<file path="config.mk">
export PLATFORM = ihp-sg13g2
export DESIGN_NAME = ddr_ring_sched
export DESIGN_NICKNAME = d
export VERILOG_FILES = /design/src/rtl/ddr_ring_sched.sv
export SDC_FILE = /design/constraint.sdc
export NUM_CORES = 1
export LEC_CHECK = 0
export BUFFER_PORTS_ARGS = -buffer_cell sg13g2_buf_2
export CORE_MARGIN = 20
export CORE_UTILIZATION = 55
export CTS_BUF_LIST = sg13g2_buf_4 sg13g2_buf_8
export DETAILED_ROUTE_END_ITERATION = 10
export GPL_TIMING_DRIVEN = 0
export PLACE_DENSITY = 0.8
export SLEW_MARGIN = 10
export SYNTH_ARGS = -nofsm -noshare
export SYNTH_HDL_FRONTEND = slang
export SYNTH_SLANG_ARGS = --single-unit
</file>
<file path="constraint.sdc">
create_clock -name clk -period 4.9 [get_ports clk]
set_input_delay 0.98 -clock clk [delete_from_list [all_inputs] [get_ports clk]]
set_output_delay 0.98 -clock clk [all_outputs]
set_load 0.02 [all_outputs]
</file>
<file path="src/rtl/ddr_ring_sched.sv">
// ddr_ring_sched: address and space scheduler for the DDR packet ring.
// Grants write bursts that never cross a 4KB page or the ring end.
// A burst's bytes become readable only once its B response arrives.
// Single-beat read addresses are issued over the committed bytes.
// Ring space is handed back as read beats are consumed downstream.
module ddr_ring_sched #(
    parameter int              ADDR_WIDTH      = 31,
    parameter int              DATA_WIDTH      = 512,
    parameter longint unsigned RING_BASE       = 0,
    parameter longint unsigned RING_BYTES      = 64'd1 << 30,
    parameter int              MAX_OUTSTANDING = 16
) (
    input  logic                               clk,
    input  logic                               rst_n,
    input  logic                               wr_req_valid,
    input  logic [6:0]                         wr_req_beats,
    output logic                               wr_req_ready,
    output logic [ADDR_WIDTH-1:0]              wr_grant_addr,
    output logic [6:0]                         wr_grant_beats,
    input  logic                               m_axi_bvalid,
    input  logic [1:0]                         m_axi_bresp,
    output logic                               m_axi_bready,
    input  logic                               rd_en,
    output logic                               rd_req_valid,
    input  logic                               rd_req_ready,
    output logic [ADDR_WIDTH-1:0]              rd_req_addr,
    input  logic                               rd_done,
    output logic [ADDR_WIDTH:0]                used_bytes,
    output logic [ADDR_WIDTH:0]                avail_bytes,
    output logic [$clog2(MAX_OUTSTANDING):0]   outstanding,
    output logic [15:0]                        bresp_err_cnt
);

    localparam int CW         = ADDR_WIDTH + 1;
    localparam int OW         = $clog2(MAX_OUTSTANDING) + 1;
    localparam int PW         = $clog2(MAX_OUTSTANDING);
    localparam int BEAT_BYTES = DATA_WIDTH / 8;
    localparam int BEAT_SHIFT = $clog2(BEAT_BYTES);

    localparam logic [CW-1:0] RING_SIZE = CW'(RING_BYTES);
    localparam logic [CW-1:0] RING_END  = CW'(RING_BASE + RING_BYTES);
    localparam logic [CW-1:0] BEAT_SIZE = CW'(BEAT_BYTES);
    localparam logic [CW-1:0] PAGE_SIZE = CW'(4096);
    localparam logic [OW-1:0] OUT_LIMIT = OW'(MAX_OUTSTANDING);

    // Ring pointers and accounting state
    logic [ADDR_WIDTH-1:0] wr_ptr_reg;
    logic [ADDR_WIDTH-1:0] rd_ptr_reg;
    logic [ADDR_WIDTH-1:0] commit_ptr_reg;
    logic [CW-1:0]         used_reg;
    logic [CW-1:0]         avail_reg;
    logic [OW-1:0]         out_reg;
    logic [15:0]           err_reg;
    // Low during reset and for the first clock after it, so no grant is
    // offered while the block is held in reset.
    logic                  active_reg;

    // Length FIFO: one entry per granted burst still waiting for its B.
    // Occupancy always equals out_reg, so no separate count is kept.
    logic [6:0]            len_mem [MAX_OUTSTANDING];
    logic [PW-1:0]         fifo_wr_idx_reg;
    logic [PW-1:0]         fifo_rd_idx_reg;

    // Combinational next-state terms
    logic [CW-1:0] wr_ptr_ext;
    logic [CW-1:0] req_bytes;
    logic [CW-1:0] page_bytes;
    logic [CW-1:0] end_bytes;
    logic [CW-1:0] grant_bytes;
    logic [CW-1:0] free_bytes;
    logic [CW-1:0] commit_bytes;
    logic [6:0]    head_beats;
    logic          grant_fire;
    logic          b_commit;
    logic          b_err;
    logic          rd_fire;
    logic          done_ok;
    logic [CW-1:0] used_next;
    logic [CW-1:0] avail_next;
    logic [OW-1:0] out_next;

    // Advance a ring pointer, folding back to the base on reaching the end
    function automatic logic [ADDR_WIDTH-1:0] ring_advance(
        input logic [ADDR_WIDTH-1:0] ptr,
        input logic [CW-1:0]         bytes
    );
        logic [CW-1:0] sum;
        sum = {1'b0, ptr} + bytes;
        if (sum >= RING_END) begin
            sum = sum - RING_SIZE;
        end
        return ADDR_WIDTH'(sum);
    endfunction

    // Grant length: request clipped to the 4KB page and to the ring end
    always_comb begin
        wr_ptr_ext  = {1'b0, wr_ptr_reg};
        req_bytes   = CW'(wr_req_beats) << BEAT_SHIFT;
        page_bytes  = PAGE_SIZE - (wr_ptr_ext & (PAGE_SIZE - CW'(1)));
        end_bytes   = RING_END - wr_ptr_ext;
        grant_bytes = req_bytes;
        if (page_bytes < grant_bytes) begin
            grant_bytes = page_bytes;
        end
        if (end_bytes < grant_bytes) begin
            grant_bytes = end_bytes;
        end
    end

    assign free_bytes     = RING_SIZE - used_reg;
    assign wr_grant_beats = 7'(grant_bytes >> BEAT_SHIFT);
    assign wr_grant_addr  = wr_ptr_reg;
    // Gating looks only at registered counters: space or credit released
    // in this same cycle is offered from the next cycle on.
    assign wr_req_ready   = active_reg && wr_req_valid &&
                            (out_reg < OUT_LIMIT) && (grant_bytes <= free_bytes);
    assign grant_fire     = wr_req_valid && wr_req_ready;

    // Responses come back in order, so the head length belongs to this B.
    // A B with nothing outstanding has no burst behind it: count, don't commit.
    assign head_beats   = len_mem[fifo_rd_idx_reg];
    assign commit_bytes = CW'(head_beats) << BEAT_SHIFT;
    assign b_commit     = m_axi_bvalid && (out_reg != '0);
    assign b_err        = m_axi_bvalid && ((out_reg == '0) || (m_axi_bresp != 2'b00));
    assign m_axi_bready = 1'b1;

    assign rd_req_valid = rd_en && (avail_reg != '0);
    assign rd_req_addr  = rd_ptr_reg;
    assign rd_fire      = rd_req_valid && rd_req_ready;
    // With used == avail nothing has been read out, so there is no beat
    // a done could refer to.
    assign done_ok      = rd_done && (used_reg != avail_reg);

    // Net per-cycle updates when several events land together
    always_comb begin
        used_next  = used_reg + (grant_fire ? grant_bytes : '0)
                              - (done_ok ? BEAT_SIZE : '0);
        avail_next = avail_reg + (b_commit ? commit_bytes : '0)
                               - (rd_fire ? BEAT_SIZE : '0);
        out_next   = out_reg + OW'(grant_fire) - OW'(b_commit);
    end

    // Ring pointers and FIFO indices
    always_ff @(posedge clk or negedge rst_n) begin
        if (!rst_n) begin
            wr_ptr_reg      <= ADDR_WIDTH'(RING_BASE);
            rd_ptr_reg      <= ADDR_WIDTH'(RING_BASE);
            commit_ptr_reg  <= ADDR_WIDTH'(RING_BASE);
            fifo_wr_idx_reg <= '0;
            fifo_rd_idx_reg <= '0;
        end else begin
            if (grant_fire) begin
                wr_ptr_reg      <= ring_advance(wr_ptr_reg, grant_bytes);
                fifo_wr_idx_reg <= fifo_wr_idx_reg + PW'(1);
            end
            if (b_commit) begin
                commit_ptr_reg  <= ring_advance(commit_ptr_reg, commit_bytes);
                fifo_rd_idx_reg <= fifo_rd_idx_reg + PW'(1);
            end
            if (rd_fire) begin
                rd_ptr_reg <= ring_advance(rd_ptr_reg, BEAT_SIZE);
            end
        end
    end

    // Byte/credit counters, saturating error count and grant enable
    always_ff @(posedge clk or negedge rst_n) begin
        if (!rst_n) begin
            used_reg   <= '0;
            avail_reg  <= '0;
            out_reg    <= '0;
            err_reg    <= '0;
            active_reg <= 1'b0;
        end else begin
            used_reg   <= used_next;
            avail_reg  <= avail_next;
            out_reg    <= out_next;
            active_reg <= 1'b1;
            if (b_err && (err_reg != 16'hFFFF)) begin
                err_reg <= err_reg + 16'd1;
            end
        end
    end

    // Length storage; emptiness is tracked by the indices alone
    always_ff @(posedge clk) begin
        if (grant_fire) begin
            len_mem[fifo_wr_idx_reg] <= wr_grant_beats;
        end
    end

    assign used_bytes    = used_reg;
    assign avail_bytes   = avail_reg;
    assign outstanding   = out_reg;
    assign bresp_err_cnt = err_reg;

endmodule

</file>
<file path="ihp-sg13g2_excerpts/config.mk">
# From ihp-sg13g2/config.mk (excerpt)
# A value set with ?= is a default, which the design's own settings replace.
export DONT_USE_CELLS += \
sg13g2_lgcp_1 \
sg13g2_sighold \
sg13g2_slgcp_1 \
sg13g2_dfrbp_2
export MIN_ROUTING_LAYER    ?= Metal2
export MAX_ROUTING_LAYER    ?= Metal5
</file>
<file path="ihp-sg13g2_excerpts/tech.lef">
# From ihp-sg13g2/lef/sg13g2_tech.lef (excerpt)
LAYER Metal2
  TYPE ROUTING ;
  DIRECTION VERTICAL ;
  PITCH 0.48 ;
  WIDTH 0.20 ;
END Metal2
LAYER Metal3
  TYPE ROUTING ;
  DIRECTION HORIZONTAL ;
  PITCH 0.42 ;
  WIDTH 0.20 ;
END Metal3
LAYER Metal4
  TYPE ROUTING ;
  DIRECTION VERTICAL ;
  PITCH 0.48 ;
  WIDTH 0.20 ;
END Metal4
LAYER Metal5
  TYPE ROUTING ;
  DIRECTION HORIZONTAL ;
  PITCH 0.42 ;
  WIDTH 0.20 ;
END Metal5
# From ihp-sg13g2/lef/sg13g2_stdcell.lef (excerpt)
SITE CoreSite
  CLASS CORE ;
  SIZE 0.48 BY 3.78 ;
END CoreSite
</file>
<file path="ihp-sg13g2_excerpts/setRC.tcl">
# From ihp-sg13g2/setRC.tcl (excerpt)
# Resistance in kohm and capacitance in pF, per um of wire. Final timing uses extracted values instead.
set_layer_rc -layer Metal2 -resistance 2.53519E-03 -capacitance 1.69121E-04
set_layer_rc -layer Metal3 -resistance 1.54329E-03 -capacitance 1.82832E-04
set_layer_rc -layer Metal4 -resistance 6.31424E-04 -capacitance 1.66454E-04
set_layer_rc -layer Metal5 -resistance 6.84051E-04 -capacitance 8.57431E-05
set_wire_rc -signal -resistance 2.07259E-03 -capacitance 1.73072E-04
set_wire_rc -clock -resistance 2.48603E-03 -capacitance 1.44812E-04
</file>
<file path="ihp-sg13g2_excerpts/cells.lib">
/* Parts of the Liberty data used for synthesis and timing (excerpt, values as in the source). It
   holds, for a selection of cell families, the type with the most instances after synthesis of the
   first run. It also covers part of the worst setup path after synthesis of the first run. Delay
   tables are given for some arcs of that path. Where several tables fit an arc's edges, the slowest
   sets its delay; tables that set no delay on this path are left out. Other cells, attributes and
   tables are omitted. */
/* ihp-sg13g2/lib/sg13g2_stdcell_typ_1p20V_25C.lib */
library (sg13g2_stdcell_typ_1p20V_25C) {
  delay_model : table_lookup;
  capacitive_load_unit (1,pf);
  leakage_power_unit : "1pW";
  time_unit : "1ns";
  voltage_unit : "1V";
  nom_temperature : 25;
  nom_voltage : 1.2;
  operating_conditions (sg13g2_stdcell_typ_1p20V_25C) {
    process : 1;
    temperature : 25;
    voltage : 1.2;
  }
  lu_table_template (TIMING_DELAY_7x7ds1) {
    variable_1 : input_net_transition;
    variable_2 : total_output_net_capacitance;
  }
  cell (sg13g2_a221oi_1) {
    area : 14.5152;
    pin (Y) {
      direction : "output";
      function : "!((A1*A2)+(B1*B2)+C1)";
      max_capacitance : 0.3;
      timing () {
        related_pin : "B2";
        timing_sense : negative_unate;
        timing_type : combinational;
        when : "(A1 * !A2 * B1 * !C1)";
        cell_rise (TIMING_DELAY_7x7ds1) {
          index_1 ("0.0186, 0.0966, 0.174, 0.3294, 0.6408, 1.263, 2.5074");
          index_2 ("0.001, 0.0234, 0.039, 0.0648, 0.108, 0.18, 0.3");
          values ( \
            "0.107336, 0.3069, 0.444153, 0.670791, 1.05023, 1.68157, 2.73412", \
            "0.136267, 0.33759, 0.475176, 0.70241, 1.08132, 1.71433, 2.76564", \
            "0.157489, 0.364341, 0.502094, 0.729024, 1.10886, 1.74051, 2.79396", \
            "0.190059, 0.415989, 0.55627, 0.784059, 1.16386, 1.79589, 2.8489", \
            "0.23475, 0.5061, 0.657984, 0.894278, 1.27707, 1.90975, 2.9628", \
            "0.292029, 0.639331, 0.81966, 1.08393, 1.48967, 2.13348, 3.18669", \
            "0.375875, 0.83052, 1.06028, 1.38107, 1.84952, 2.54799, 3.6347" \
          );
        }
      }
    }
    pin (A1) {
      direction : "input";
      capacitance : 0.00296655;
    }
    pin (A2) {
      direction : "input";
      capacitance : 0.00300247;
    }
    pin (B1) {
      direction : "input";
      capacitance : 0.00292453;
    }
    pin (B2) {
      direction : "input";
      capacitance : 0.00302059;
    }
    pin (C1) {
      direction : "input";
      capacitance : 0.0028559;
    }
  }
  cell (sg13g2_buf_1) {
    area : 7.2576;
    cell_leakage_power : 110.317;
    pin (X) {
      direction : "output";
      function : "A";
      max_capacitance : 0.3;
    }
    pin (A) {
      direction : "input";
      capacitance : 0.00226339;
    }
  }
  cell (sg13g2_buf_4) {
    area : 14.5152;
    pin (X) {
      direction : "output";
      function : "A";
      max_capacitance : 1.2;
      timing () {
        related_pin : "A";
        timing_sense : positive_unate;
        timing_type : combinational;
        cell_rise (TIMING_DELAY_7x7ds1) {
          index_1 ("0.0186, 0.0966, 0.174, 0.3294, 0.6408, 1.263, 2.5074");
          index_2 ("0.001, 0.0936, 0.156, 0.2592, 0.432, 0.72, 1.2");
          values ( \
            "0.0708627, 0.146472, 0.190494, 0.262318, 0.382614, 0.582578, 0.915767", \
            "0.112562, 0.189354, 0.233147, 0.305124, 0.425221, 0.625319, 0.958699", \
            "0.142069, 0.221334, 0.264958, 0.336668, 0.456993, 0.657009, 0.989728", \
            "0.186016, 0.270647, 0.313167, 0.384914, 0.504516, 0.704125, 1.03711", \
            "0.250398, 0.343617, 0.387176, 0.458528, 0.576566, 0.774763, 1.10751", \
            "0.343592, 0.452729, 0.497676, 0.567669, 0.685707, 0.882699, 1.21466", \
            "0.476174, 0.609273, 0.659483, 0.731131, 0.84833, 1.04444, 1.3752" \
          );
        }
      }
    }
    pin (A) {
      direction : "input";
      capacitance : 0.00370215;
    }
  }
  cell (sg13g2_dfrbpq_1) {
    area : 48.9888;
    cell_leakage_power : 510.516;
    pin (Q) {
      direction : "output";
      function : "IQ";
      max_capacitance : 0.3;
    }
    pin (CLK) {
      direction : "input";
      capacitance : 0.00276968;
    }
    pin (D) {
      direction : "input";
      capacitance : 0.00141962;
    }
    pin (RESET_B) {
      direction : "input";
      capacitance : 0.00508666;
    }
    ff (IQ,IQN) {
      clear : "RESET_B'";
      clocked_on : "CLK";
      next_state : "D";
    }
  }
  cell (sg13g2_mux2_1) {
    area : 18.144;
    pin (X) {
      direction : "output";
      function : "(!S*A0)+(S*A1)";
      max_capacitance : 0.3;
      timing () {
        related_pin : "S";
        timing_sense : negative_unate;
        timing_type : combinational;
        when : "(A0 * !A1)";
        cell_fall (TIMING_DELAY_7x7ds1) {
          index_1 ("0.0186, 0.0966, 0.174, 0.3294, 0.6408, 1.263, 2.5074");
          index_2 ("0.001, 0.0234, 0.039, 0.0648, 0.108, 0.18, 0.3");
          values ( \
            "0.138607, 0.204684, 0.240811, 0.299048, 0.395457, 0.555442, 0.821987", \
            "0.171992, 0.237997, 0.274246, 0.332492, 0.428918, 0.58914, 0.855724", \
            "0.193266, 0.259153, 0.295551, 0.353757, 0.450214, 0.610351, 0.876965", \
            "0.223782, 0.289763, 0.326061, 0.384371, 0.480781, 0.640974, 0.90745", \
            "0.268417, 0.334422, 0.370815, 0.429111, 0.525507, 0.685743, 0.952196", \
            "0.330238, 0.396961, 0.433315, 0.491585, 0.588106, 0.748273, 1.01484", \
            "0.412935, 0.481315, 0.517845, 0.576458, 0.672935, 0.833431, 1.0999" \
          );
        }
      }
    }
    pin (A0) {
      direction : "input";
      capacitance : 0.00278055;
    }
    pin (A1) {
      direction : "input";
      capacitance : 0.00288461;
    }
    pin (S) {
      direction : "input";
      capacitance : 0.00505031;
    }
  }
  cell (sg13g2_nand2_1) {
    area : 7.2576;
    cell_leakage_power : 81.2456;
    pin (Y) {
      direction : "output";
      function : "!(A*B)";
      max_capacitance : 0.3;
    }
    pin (A) {
      direction : "input";
      capacitance : 0.00288593;
    }
    pin (B) {
      direction : "input";
      capacitance : 0.00297812;
    }
  }
}
</file>
# Word level (Yosys, flattened, before mapping)
# Memory sizes are Yosys's and may differ from the RTL's.
# Index checks and enable logic that the tools add are counted.
# W data, S select, Z words.
[word_totals]
n_memories = 1
ram_bits = 112
inputBits = 16
output_inout_bits = 157
word_cells = 59
regBits = 156
[classes]
n_reduce_logical = 15
n_mux = 10
eq_ne = 2
addsub = 16
order_cmp = 6
[memory_table]
columns = ["memory", "depth", "width", "read_ports", "rd_ports_with_merged_regs", "write_ports", "line_no", "text"]
rows = [
  ["len_mem", 16, 7, 1, 0, 1, "60", "logic [6:0] len_mem [MAX_OUTSTANDING];"],
]
[op_table]
columns = ["cell", "count"]
rows = [
  ["$mux W32", 3],
  ["$ge A32 B31 Y1 const B", 2],
  ["$sub A32 B7 Y32", 2],
  ["$mux W31", 2],
  ["$sub A31 B31 Y31 const B", 2],
  ["$add A31 B32 Y32", 1],
  ["$add A31 B7 Y32 const B", 1],
  ["$add A32 B13 Y32", 1],
  ["$add A32 B32 Y32", 1],
  ["$le A32 B32 Y1", 1],
  ["$lt A32 B13 Y1", 1],
  ["$lt A32 B32 Y1", 1],
  ["$ne A32 B32 Y1", 1],
  ["$reduce_bool A32 Y1", 1],
  ["$sub A31 B31 Y32 const A", 1],
  ["$sub A31 B32 Y32 const A", 1],
  ["$add A16 B1 Y16 const B", 1],
  ["$ne A16 B16 Y1 const B", 1],
  ["$mux W7", 2],
  ["$sub A13 B12 Y14 const A", 1],
  ["$mux W13", 1],
  ["$logic_and A1 B1 Y1", 10],
  ["$add A4 B1 Y4 const B", 2],
  ["$add A5 B1 Y5", 1],
  ["other kinds (7)", 8],
]

# Depth between registers and ports, before layout
# Gate-level depths: netlist of the first run.
[logic_depth]
depth_word = 11
ltp_mapped = 37
mapped_depth_nobuf = 24

# Least setup slack after synthesis of the first run
# No wires, ideal clock.
[synth_path]
path_type = "input -> register"
from = "in wr_req_beats[3]"
to = "reg used_reg[31], in the netlist used_bytes[31]"
required_time_ns = 4.781
cell_stages = 32
slack_ns = 0.229
n_path_buf = 10
t_arrival_ns = 4.552
setup_ns = 0.119
cell_sequence = "buf_1 > inv_1 > a221oi_1 > nor4_1 > a21oi_1 > or3_1 > buf_4 > a221oi_1 > buf_2 > mux2_1 > o21ai_1 > a22oi_1 > or3_1 > buf_4 > and2_1 > buf_2 > o21ai_1 > buf_8 > inv_4 > a221oi_1 > a21o_2 > buf_8 > a22oi_1 > buf_4 > nor4_2 > nor3_1 > a221oi_1 > buf_2 > and3_2 > buf_4 > mux2_1 > or2_1"
[synth_between]
elab_chain_cells = 10
[synth_lines]
columns = ["item", "line_no", "text"]
rows = [
  ["start, declared", "16", "input logic [6:0] wr_req_beats,"],
  ["$lt A32 B13 Y1", "102", "if (page_bytes < grant_bytes) begin"],
  ["$mux W32 *", "102", ""],
  ["$lt A32 B32 Y1", "105", "if (end_bytes < grant_bytes) begin"],
  ["$mux W32 *", "105", ""],
  ["$le A32 B32 Y1", "116", "(out_reg < OUT_LIMIT) && (grant_bytes <= free_bytes);"],
  ["$logic_and A1 B1 Y1", "116", ""],
  ["$logic_and A1 B1 Y1", "117", "assign grant_fire = wr_req_valid && wr_req_ready;"],
  ["$mux W32 *", "136", "used_next = used_reg + (grant_fire ? grant_bytes : '0)"],
  ["$add A32 B32 Y32 *", "136", ""],
  ["$sub A32 B7 Y32 *", "137", "- (done_ok ? BEAT_SIZE : '0);"],
  ["net used_next[31]", "78", "logic [CW-1:0] used_next;"],
  ["end signal, assigned", "175", "used_reg <= used_next;"],
  ["end, declared", "50", "logic [CW-1:0] used_reg;"],
]
# The timed path passes the listed nets; every way through them passes the cells marked *.
# A chain may end at the register's enable or synchronous reset.

# Worst setup path in the final report of the first run
[layout_path]
from = "in wr_req_beats[4]"
to = "reg used_reg[31], in the netlist used_bytes[31]"
# Same word-level chain as after synthesis.

# Cells and area after synthesis of the first run, for the excerpt's cell types
[synth_cell_usage]
columns = ["cell_type", "count", "area_um2"]
rows = [
  ["dfrbpq_1", 256, 12541.1],
  ["buf_1", 210, 1524.1],
  ["nand2_1", 165, 1197.5],
  ["mux2_1", 91, 1651.1],
  ["a221oi_1", 22, 319.3],
  ["buf_4", 16, 232.2],
  ["other types (34)", 1067, 12008.4],
  ["all cells", 1827, 29473.8],
]

# Worst setup path after synthesis of the first run, arc by arc
# No wires, ideal clock.
[synth_launch]
path_type = "input -> register"
input_arrival_ns = 0.9800
[synth_arcs]
columns = ["cell_type", "pins", "edge_in_out", "input_transition_ns", "load_pF", "cell_delay_ns"]
rows = [
  ["buf_1", "A -> X", "fall -> fall", 0.0000, 0.0112, 0.0698],
  ["inv_1", "A -> Y", "fall -> rise", 0.0436, 0.0152, 0.0721],
  ["a221oi_1", "A2 -> Y", "rise -> fall", 0.0723, 0.0030, 0.0873],
  ["nor4_1", "B -> Y", "fall -> rise", 0.0819, 0.0084, 0.2193],
  ["a21oi_1", "B1 -> Y", "rise -> fall", 0.2030, 0.0056, 0.0804],
  ["or3_1", "A -> X", "fall -> fall", 0.0695, 0.0036, 0.1591],
  ["buf_4", "A -> X", "fall -> fall", 0.0374, 0.0182, 0.0834],
  ["a221oi_1", "B2 -> Y", "fall -> rise", 0.0295, 0.0027, 0.1262],
  ["buf_2", "A -> X", "rise -> rise", 0.1036, 0.0215, 0.1276],
  ["mux2_1", "S -> X", "rise -> fall", 0.0573, 0.0066, 0.1716],
  ["o21ai_1", "A1 -> Y", "fall -> rise", 0.0456, 0.0032, 0.0921],
  ["a22oi_1", "B1 -> Y", "rise -> fall", 0.0719, 0.0074, 0.0858],
  ["(+8 left out)", "-", "-", "-", "-", "-"],
  ["a21o_2", "B1 -> X", "rise -> rise", 0.1797, 0.0087, 0.1306],
  ["buf_8", "A -> X", "rise -> rise", 0.0386, 0.0118, 0.0698],
  ["a22oi_1", "A1 -> Y", "rise -> fall", 0.0205, 0.0036, 0.0561],
  ["buf_4", "A -> X", "fall -> fall", 0.0580, 0.0205, 0.0950],
  ["nor4_2", "C -> Y", "fall -> rise", 0.0318, 0.0199, 0.2091],
  ["nor3_1", "B -> Y", "rise -> fall", 0.2298, 0.0059, 0.1006],
  ["a221oi_1", "A2 -> Y", "fall -> rise", 0.0687, 0.0027, 0.1530],
  ["buf_2", "A -> X", "rise -> rise", 0.1050, 0.0109, 0.1115],
  ["and3_2", "B -> X", "rise -> rise", 0.0375, 0.0039, 0.1345],
  ["buf_4", "A -> X", "rise -> rise", 0.0360, 0.0194, 0.0952],
  ["mux2_1", "S -> X", "rise -> fall", 0.0372, 0.0022, 0.1502],
  ["or2_1", "B -> X", "fall -> fall", 0.0336, 0.0014, 0.0934],
]
[synth_capture]
t_arrival_ns = 4.5520
required_time_ns = 4.7808
slack_ns = 0.2288

==> metrics.md, run 1 <==
| Metric | Value |
|---|---|
| Outcome | finished, final reports clean |
| WL/cell | 28.0 um |
| Mapped Area | 0.0295 mm^2 |
| Die width | 271 um |
| Critical Path AT | 5.00 ns |
| Routability cong. | 0.515 |
| Area grow syn2layout | 17.5% |
| Slowest cell on crit path | a221oi_1 |
| Max Fclk | 207 MHz |
| Final std cells w/o fill | 2313 |
| Fin. Hold Viols | 0 |
| WP data required | 5.07 ns |
| Mean Syn Cell Area | 16.1 um^2 |
| Switching Fraction | 0.337 |
| Critical path capture point type | flop |
| Worst Path Buf+Inv | 14 |
| DP Area | 0.0324 mm^2 |
| Metal4 wire len | 3680 um |
| Post-synthesis sequential area ratio | 0.426 |
| Cell variety after synth | 40 |
| Syn Inst Count | 1827 |
| Clk network pwr share | 0.135 |
| Slew Viols, Final | 0 |
| Leakage power | 1330 nW |
| Vias in the first global route | 14100 |
| N_taps | 0 |
| Hold WS | 0.284 ns |
| Biggest register | len_mem |
| CTS Buf Count | 42 |
| Core ar. | 0.0524 mm^2 |
| Maximum clock path buffer count | 3 |
| Largest net degree at the start of global routing | 9 |
| Dominant cells by area after synthesis | dfrbpq_1 (43%), xnor2_1 (7.5%), mux2_1 (5.6%) |
| Die ar. | 0.0737 mm^2 |
| First-pass GRT wire length | 97500 um |
| Clock root cell | buf_8 |
| CP Launch Type | input port |
| Internal | 6.45 mW |
| Clk_skew | 0.0148 ns |
| GRT Overall Usage | 0.111 |
| Slew headroom | 0.840 |
| Metal2 wire length | 33200 um |
| Min cycle time layout | 4.83 ns |
| Initial antenna violation count | 0 |
| Critical path's top delay family | buffers and inverters |
| Max_cap viols | 0 |
| Detailed Route WL | 64700 um |
| Combinational share of power | 0.456 |
| Ys Warns | 1 |
| DR iter-0 viols | 942 |
| Period utilisation layout | 0.985 |
| Max-fanout violation count | 0 |
| GRT overflow | 0 |
| Ys flop type | dfrbpq_1 |
| PwrDens | 281 mW/mm^2 |
| Sequential power share | 0.409 |
| IO Count | 173 |
| P_sw | 3.28 mW |
| Latest clock arrival within the worst-skew pair | 0.30 ns |
| FILL cells | 2548 |
| Worst-Margin Slew | 0.402 ns |
| Unrepaired setup endpoints after global routing | yes |
| Peak supply drop | 0.0106 V |
| DP HPWL | 50500 um |
| Number of H-tree levels | 3 |
| CP Class | input port to flop |
| CP dominant cell by count | buf_2 |
| Post-synth top area share | 0.426 |
| Placed cells | 2195 |
| Clock transition at the registers of the reported paths | 0.03 ns |
| # rows | 60 |
| Max FO, Critical Path | 6 |
| Synth area leader | dfrbpq_1 |
| DR pass1 iterations | 4 |
| CTS Sinks | 256 |
| Final instance area | 0.0346 mm^2 |
| Layout net count | 2322 |
| Post-DR vias/cell | 6.33 |
| Final Setup Violations | 0 |
| Routed Antenna Nets | 0 |
| HP Class | flop to flop |
| Die Y | 271 um |
| Hold_buf cts | 0 |
| Ratio of cells with drive above 1 in the final layout | 0.138 |
| Synth Register Bits | 256 |
| Max FFs per register | 112 |
| Antenna cell count | 0 |
| CP max stage delay | 0.21 ns |
| Initial Util | 0.563 |
| Port buffer count | 154 |
| Metal3 Wirelength | 27700 um |
| DRC errors left | 0 |
| Via count | 14600 |
| CTS tree | built |
final cells by class:
type,instances,area [um^2],area share
clock buffers,50,1180,0.0341
inverters,66,403,0.0116
plain buffers,254,2270,0.0655
clock inverters,1,10.9,0.000314
flip-flops and latches,256,12500,0.362
tie cells,126,914,0.0264
repair buffers,316,2780,0.0802
multi-input cells,1244,14500,0.420
routing by layer:
metal	GRT usage	part of all wire	vias to the layer above
Metal1	-	-	7253
Metal2	0.279	0.51	6784
Metal3	0.170	0.43	600
Metal4	0.00435	0.057	5
Metal5	0	0.00057	-
path summary, 6_finish.rpt:
path	end	cells after the start	start	slack, ns
worst min register to register	rd_req_addr[30]	2	rd_req_addr[30]	0.28
max in group asynchronous	rd_req_addr[11]	6	rst_n	2.83
worst max-delay path	used_bytes[31]	35	wr_req_beats[4]	0.07
min in group asynchronous	bresp_err_cnt[13]	3	rst_n	1.29
worst min-delay path	rd_req_addr[30]	2	rd_req_addr[30]	0.28
worst max register to register	used_bytes[31]	38	wr_grant_addr[0]	0.12
power groups by stage:
stage	Clock, mW	Sequential (mW)	Combinational, mW
after floorplan	0	4.08	2.88
final	1.31	3.98	4.44
after global routing	1.39	4.02	4.80
after global placement	0	4.00	3.92
after detailed placement	0	4.01	4.16
after CTS	1.32	3.98	4.25
what timing repair did:
item | in CTS | in global routing
pin swaps | 16 | 33
resized for setup | 39 | 47
setup endpoints to repair | 126 | 30
setup buffers | 17 | 55
cells in the mapped netlist (all sizes together) (42+ instances only):
| master | number |
|---|---|
| mux2 | 91 |
| o21ai | 130 |
| xor2 | 42 |
| xnor2 | 153 |
| nor3 | 48 |
| dfrbpq | 256 |
| nand2 | 165 |
| nand3 | 61 |
| nor4 | 50 |
| and2 | 42 |
| nor2 | 107 |
| inv | 66 |
| a21oi | 71 |
| nand4 | 42 |
| buf | 259 |
cells in the final DEF, fill, tap and decap left out, types with 37 or more instances in the layout:
master / netlist / layout
nand2_1: 165 / 165
nor2_1: 106 / 105
nand4_1: 42 / 42
o21ai_1: 130 / 130
inv_1: 64 / 63
and2_1: 42 / 41
nand3_1: 61 / 61
dfrbpq_1: 256 / 256
buf_1: 210 / 341
a21oi_1: 70 / 62
tiehi: 1 / 114
buf_2: 26 / 194
buf_8: 7 / 63
xnor2_1: 153 / 153
nor4_1: 44 / 37
xor2_1: 42 / 42
nor3_1: 46 / 43
mux2_1: 91 / 91
worst reg2reg max path: cells and delay by family, from the launching register on:
family                 cells  stage delay, ns
flip-flops                 1            0.19
AO/OA/AOI/OAI              9            1.18
multiplexers               3            0.46
buffers and inverters     17            1.72
AND/OR/NAND/NOR            9            1.09
cell families after synthesis:
kind of cell	count (synthesis)	share of synthesized area
compound gates	267	0.0901
xor+xnor	195	0.0960
buf+inv	325	0.0860
flops	256	0.426
mux	126	0.101
other cells	2	0.000492
simple gates	656	0.201
through the flow:
| stage | util | setup slack (ns) | power, mW | setup TNS (ns) |
|---|---|---|---|---|
| 3_3_place_gp | 0.607 | -0.329 | 7.92 | -4.81 |
| 3_5_place_dp | 0.619 | -1.21 | 8.17 | -87.92 |
| 5_1_grt | 0.661 | -0.178 | 10.2 | -2.23 |
| 2_1_floorplan | - | 0.229 | 6.96 | 0 |
| 4_1_cts | 0.648 | 0.00545 | 9.55 | 0 |
| 6_report | 0.661 | 0.0727 | 9.73 | 0 |
Power figures use the tool's default switching activity.
==> run 2: changes to the inputs <==
==> constraint.sdc (replaced) <==
create_clock -name clk -period 4.9 [get_ports clk]
set_input_delay 0.245 -clock clk [delete_from_list [all_inputs] [get_ports clk]]
set_output_delay 0.245 -clock clk [all_outputs]
set_load 0.02 [all_outputs]
==> run 2 against run 1 <==
- critical path depth did not move
- wire length barely moved
- die area did not move
- first-iteration DRC count fell by 2.5%
- critical path type is now flop to flop
- largest power group unchanged
- combinational power rose by 1%
- total power rose by 0.58%
- count of clock-buffer cells in the layout did not move
==> metrics.md, run 2 (same netlist as run 1, synthesis figures left out) <==
| Metric | Value |
|---|---|
| Reg-to-Reg End | used_bytes[24] (was used_bytes[31]) |
| CTS Sinks | 256 (unchanged) |
| DR top layer | Metal4 (was Metal5) |
| Worst Setup SP | wr_grant_addr[0] (was wr_req_beats[4]) |
| DP HPWL | 50500 um (unchanged) |
| Max-fanout violation count | 0 (unchanged) |
| # rows | 60 (unchanged) |
| Fin. Hold Viols | 0 (unchanged) |
| CP Class | flop to flop (was input port to flop) |
| DR iter-0 viols | 918 (was 942) |
| Metal2 wire length | 32900 um (was 33200 um) |
| Via count | 14600 (about the same) |
| Area grow syn2layout | 17.5% (about the same) |
| Routability cong. | 0.515 (unchanged) |
| PwrDens | 283 mW/mm^2 (was 281 mW/mm^2) |
| Slowest cell on crit path | nor4_2 (was a221oi_1) |
| CP dominant cell by count | buf_2 (unchanged) |
| Min cycle time layout | 4.71 ns (was 4.83 ns) |
| CTS Buf Count | 42 (unchanged) |
| Core ar. | 0.0524 mm^2 (unchanged) |
| Largest net degree at the start of global routing | 9 (unchanged) |
| Worst-Margin Slew | 0.398 ns (was 0.402 ns) |
| WP data required | 5.05 ns (was 5.07 ns) |
| Period utilisation layout | 0.962 (was 0.985) |
| Hold WS | 0.284 ns (unchanged) |
| Detailed Route WL | 64600 um (was 64700 um) |
| FILL cells | 2558 (was 2548) |
| FF-to-FF setup slack | 0.19 ns (was 0.12 ns) |
| Most frequent cells in the layout | buf_1 (352), dfrbpq_1 (251), buf_2 (190) (was buf_1 (341), dfrbpq_1 (256), buf_2 (194)) |
| Sequential power share | 0.407 (was 0.409) |
| CP Launch Type | flop (was input port) |
| Metal4 wire len | 3980 um (was 3680 um) |
| Slew headroom | 0.841 (was 0.840) |
| P_sw | 3.29 mW (was 3.28 mW) |
| Worst Path Buf+Inv | 14 (unchanged) |
| Critical Path AT | 4.86 ns (was 5.00 ns) |
| Reg2Reg Depth | 35 (was 38) |
| Biggest register | len_mem (unchanged) |
| HP Class | flop to flop (unchanged) |
| Metal3 Wirelength | 27800 um (was 27700 um) |
| N_taps | 0 (unchanged) |
| Max FO, Critical Path | 8 (was 6) |
| Clock transition at the registers of the reported paths | 0.03 ns (about the same) |
| GRT Overall Usage | 0.111 (about the same) |
| Post-layout util | 0.662 (was 0.661) |
| Hold_buf cts | 0 (unchanged) |
| Die Y | 271 um (unchanged) |
| Vias in the first global route | 14100 (about the same) |
| Latest clock arrival within the worst-skew pair | 0.30 ns (about the same) |
| Crit path capture | used_bytes[24] (was used_bytes[31]) |
| Final std cells w/o fill | 2321 (was 2313) |
| Antenna cell count | 0 (unchanged) |
| Placed cells | 2195 (unchanged) |
| Commonest non-fill, non-tap cell in the layout | buf_1 (unchanged) |
| Maximum clock path buffer count | 3 (unchanged) |
| Initial Util | 0.563 (unchanged) |
| Slew Viols, Final | 0 (unchanged) |
| First-pass GRT wire length | 97800 um (was 97500 um) |
| Die ar. | 0.0737 mm^2 (unchanged) |
| Setup_tns | 0 ns (unchanged) |
| Outcome | finished, final reports clean (unchanged) |
| Critical path's top delay family | buffers and inverters (unchanged) |
| Hold Crit Start | rd_req_addr[30] (unchanged) |
| Post-DR vias/cell | 6.30 (was 6.33) |
| Internal | 6.50 mW (was 6.45 mW) |
| GRT overflow | 0 (unchanged) |
| DR pass1 iterations | 5 (was 4) |
| WP depth | 35 (unchanged) |
| Post-place setup slack | -0.825 ns (was -1.21 ns) |
| DRC errors left | 0 (unchanged) |
| Die width | 271 um (unchanged) |
| Clk network pwr share | 0.134 (was 0.135) |
| Ratio of cells with drive above 1 in the final layout | 0.137 (was 0.138) |
| Critical path capture point type | flop (unchanged) |
| Layout net count | 2330 (was 2322) |
| Leakage power | 1320 nW (was 1330 nW) |
| Clock root cell | buf_8 (unchanged) |
| Setup WS post-layout | 0.188 ns (was 0.0727 ns) |
| CTS tree | built (unchanged) |
| Max_cap viols | 0 (unchanged) |
| Switching Fraction | 0.336 (was 0.337) |
| IO Count | 173 (unchanged) |
| Number of H-tree levels | 3 (unchanged) |
| Routed Antenna Nets | 0 (unchanged) |
| CP max stage delay | 0.25 ns (was 0.21 ns) |
| Clk_skew | 0.0134 ns (was 0.0148 ns) |
| Final Setup Violations | 0 (unchanged) |
| Port buffer count | 154 (unchanged) |
| Max FFs per register | 112 (unchanged) |
| Combinational share of power | 0.459 (was 0.456) |
| WL/cell | 27.8 um (was 28.0 um) |
| Worst r2r src | wr_grant_addr[0] (unchanged) |
| Peak supply drop | 0.0107 V (was 0.0106 V) |
| Max Fclk | 212 MHz (was 207 MHz) |
| Initial antenna violation count | 0 (unchanged) |
==> run 2: cell type report <==
cell class	instances	area, um^2	share of cell area
Tie cell	126	914	0.0264
Clock buffer	50	1180	0.0340
Timing Repair Buffer	325	2900	0.0837
Sequential cell	256	12600	0.362
Clock inverter	1	10.9	0.000314
Buffer	253	2180	0.0629
Inverter	66	388	0.0112
Multi-Input combinational cell	1244	14500	0.419
==> run 2: worst min-delay path by stage <==
stage	to	slack, ns	depth (start not counted)
after floorplan	len_mem[4][0]	0.26	2
after global placement	rd_req_addr[30]	0.26	2
after detailed placement	rd_req_addr[30]	0.28	2
after CTS	rd_req_addr[30]	0.29	2
after global routing	rd_req_addr[30]	0.29	2
final	rd_req_addr[30]	0.28	2
==> run 2: tightest hold or removal path: stages (launching register included) <==
cell	delay, ns
dfrbpq_1	0.18
inv_1	0.04
a21oi_1	0.03
==> run 2: routing by layer <==
| metal | vias up | global-route usage |
|---|---|---|
| Metal1 | 7268 | - |
| Metal2 | 6778 | 0.282 |
| Metal3 | 568 | 0.170 |
| Metal4 | 0 | 0.00411 |
| Metal5 | - | 0 |
==> run 2: power groups by stage <==
stage               clock network (mW)  registers (mW)  logic, mW
floorplan                            0            4.08       2.88
global placement                     0            4.00       3.92
detailed placement                   0            4.01       4.16
CTS                               1.32            3.98       4.25
global route                      1.39            4.02       4.87
finish                            1.31            3.98       4.49
==> run 2: what timing repair did <==
item                                    4_1_cts  5_1_grt
resized for setup                            29       55
setup buffers                                26       58
endpoints found under the setup margin      123       65
pin swaps                                    10       44
==> run 2: through the flow <==
stage / instance area, um^2 / total power, mW
floorplan: 30400 / 6.96
detailed placement: 32400 / 8.17
finish: 34600 / 9.79
global placement: 31800 / 7.92
global route: 34600 / 10.3
CTS: 34000 / 9.56
==> run 3: changes to the inputs <==
--- a/config.mk
+++ b/config.mk
@@ -12,6 +12,7 @@
 export DETAILED_ROUTE_END_ITERATION = 10
 export GPL_TIMING_DRIVEN = 0
 export PLACE_DENSITY = 0.8
+export REMOVE_ABC_BUFFERS = 1
 export SLEW_MARGIN = 10
 export SYNTH_ARGS = -nofsm -noshare
 export SYNTH_HDL_FRONTEND = slang
==> run 3 against run 2 <==
- cell area fell by 5.2%
- setup slack worse by 0.026 ns
- critical path depth up 2
- register-to-register slack got worse by 0.03 ns
- global-route usage decreased by 0.43 points
- sequential cell count stayed put
- worst hold slack lost 0.012 ns
- clock power about the same
- die area unchanged
- critical path type unchanged
- largest power group is now registers
==> metrics.md, run 3 (same netlist as run 1, synthesis figures left out) <==
| Metric | Value |
|---|---|
| DP Area | 0.0307 mm^2 (was 0.0324 mm^2) |
| Routed Antenna Nets | 0 (unchanged) |
| Leakage power | 1420 nW (was 1320 nW) |
| Max_cap viols | 0 (unchanged) |
| Post-DR vias/cell | 6.54 (was 6.30) |
| Layout net count | 2126 (was 2330) |
| Outcome | finished, final reports clean (unchanged) |
| IO Count | 173 (unchanged) |
| DRC errors left | 0 (unchanged) |
| CTS tree | built (unchanged) |
| Clock transition at the registers of the reported paths | 0.04 ns (was 0.03 ns) |
| Biggest register | len_mem (unchanged) |
| Port buffer count | 159 (was 154) |
| Cells on Worst Hold Path | 2 (unchanged) |
| CP Launch Type | flop (unchanged) |
| DR top layer | Metal5 (was Metal4) |
| Metal3 Wirelength | 26300 um (was 27800 um) |
| Critical Path AT | 4.90 ns (was 4.86 ns) |
| Hold_buf cts | 0 (unchanged) |
| Antenna cell count | 0 (unchanged) |
| Detailed Route WL | 61900 um (was 64600 um) |
| Die Y | 271 um (unchanged) |
| Max FFs per register | 112 (unchanged) |
| Hold WS | 0.272 ns (was 0.284 ns) |
| Slew Viols, Final | 0 (unchanged) |
| Setup_tns | 0 ns (unchanged) |
| Period utilisation layout | 0.967 (was 0.962) |
| DR iter-0 viols | 1029 (was 918) |
| Area grow syn2layout | 11.5% (was 17.5%) |
| Peak supply drop | 0.00693 V (was 0.0107 V) |
| Max-fanout violation count | 0 (unchanged) |
| CP max stage delay | 0.24 ns (was 0.25 ns) |
| Number of H-tree levels | 3 (unchanged) |
| Commonest non-fill, non-tap cell in the layout | dfrbpq_1 (was buf_1) |
| WL/cell | 29.2 um (was 27.8 um) |
| Max Fclk | 211 MHz (was 212 MHz) |
| Initial antenna violation count | 0 (unchanged) |
| First-pass GRT wire length | 93800 um (was 97800 um) |
| Slew headroom | 0.585 (was 0.841) |
| Final instance area | 0.0329 mm^2 (was 0.0346 mm^2) |
| Min cycle time layout | 4.74 ns (was 4.71 ns) |
| Core ar. | 0.0524 mm^2 (unchanged) |
| Metal4 wire len | 4220 um (was 3980 um) |
| GRT overflow | 0 (unchanged) |
| CP Class | flop to flop (unchanged) |
| Critical path capture point type | flop (unchanged) |
| N_taps | 0 (unchanged) |
| CTS Buf Count | 42 (unchanged) |
| Fin. Hold Viols | 0 (unchanged) |
| Maximum clock path buffer count | 3 (unchanged) |
| Clock root cell | buf_8 (unchanged) |
| WP data required | 5.06 ns (was 5.05 ns) |
| CTS Sinks | 256 (unchanged) |
| Tot Pwr | 9.50 mW (was 9.79 mW) |
| Via count | 13900 (was 14600) |
| Vias in the first global route | 13300 (was 14100) |
| # rows | 60 (unchanged) |
| Final Setup Violations | 0 (unchanged) |
| HP Class | flop to flop (unchanged) |
| Die width | 271 um (unchanged) |
| Ratio of cells with drive above 1 in the final layout | 0.142 (was 0.137) |
| FILL cells | 2568 (was 2558) |
| Worst-Margin Slew | 1.04 ns (was 0.398 ns) |
| DR pass1 iterations | 5 (unchanged) |
| Die ar. | 0.0737 mm^2 (unchanged) |
| Routability cong. | 0.489 (was 0.515) |
| PwrDens | 289 mW/mm^2 (was 283 mW/mm^2) |
| Initial Util | 0.563 (unchanged) |
| Largest net degree at the start of global routing | 9 (unchanged) |
| Reg2Reg Depth | 37 (was 35) |
| Most frequent cells in the layout | dfrbpq_1 (253), buf_2 (184), buf_1 (170) (was buf_1 (352), dfrbpq_1 (251), buf_2 (190)) |
| Max FO, Critical Path | 8 (unchanged) |
| DP HPWL | 47600 um (was 50500 um) |
| Latest clock arrival within the worst-skew pair | 0.30 ns (about the same) |
| Slowest cell on crit path | dfrbpq_1 (was nor4_2) |
| Metal2 wire length | 31400 um (was 32900 um) |
| Clk_skew | 0.0206 ns (was 0.0134 ns) |
| GRT Overall Usage | 0.107 (was 0.111) |
==> run 3: changes by cell type in the layout (fill, tap and decap cells not counted), sizes merged <==
cell	before	now
buf	628	423
inv	67	69
==> run 3: final cells by class <==
cell class / count / area [um^2] / share of cell area
multi-input cells: 1244 / 14600 / 0.443
clock inverters: 3 / 29.0 / 0.000884
clock buffers: 49 / 1160 / 0.0352
flip-flops and latches: 256 / 12500 / 0.382
tie cells: 126 / 914 / 0.0278
repair buffers: 374 / 3270 / 0.0997
inverters: 66 / 377 / 0.0115
==> run 3: where the power goes <==
part	switching, mW	internal [mW]
sequential	0.386	3.75
clock	0.558	0.741
combinational	2.27	1.79
total	3.22	6.29
==> run 3: critical path: cells and delay by family (launching register included) <==
family          cells  cell delay [ns]
compound gates     10             1.19
buf+inv            15             1.56
simple gates       10             1.29
xor+xnor            1             0.12
mux                 1             0.18
flops               1             0.24
==> run 3: final timing paths <==
kind,start,to,slack [ns]
max,wr_grant_addr[4],used_bytes[23],0.16
min,rd_req_addr[30],rd_req_addr[30],0.27
max reg2reg,wr_grant_addr[4],used_bytes[23],0.16
min reg2reg,rd_req_addr[30],rd_req_addr[30],0.27
max in group asynchronous,rst_n,rd_req_addr[8],3.59
min in group asynchronous,rst_n,fifo_rd_idx_reg[0],0.41
==> run 3: through the flow <==
| stage | utilization | std cells | setup WS (ns) |
|---|---|---|---|
| floorplan | - | 1692 | -0.571 |
| global placement | 0.566 | 1851 | -2.63 |
| detailed placement | 0.586 | 1990 | -1.69 |
| CTS | 0.616 | 2076 | 0.00345 |
| global route | 0.627 | 2118 | -0.153 |
| finish | 0.627 | 2118 | 0.162 |
==> run 3: routing by layer <==
metal	up-vias	track usage
Metal3	617	0.161
Metal5	-	0
Metal2	6393	0.268
Metal1	6846	-
Metal4	5	0.00993
==> run 3: what timing repair did <==
| action | in CTS | in global routing |
|---|---|---|
| setup buffers | 38 | 45 |
| cloned | 0 | 0 |
| setup endpoints to repair | 158 | 28 |
| pin swaps | 22 | 39 |
| resized for setup | 37 | 46 |
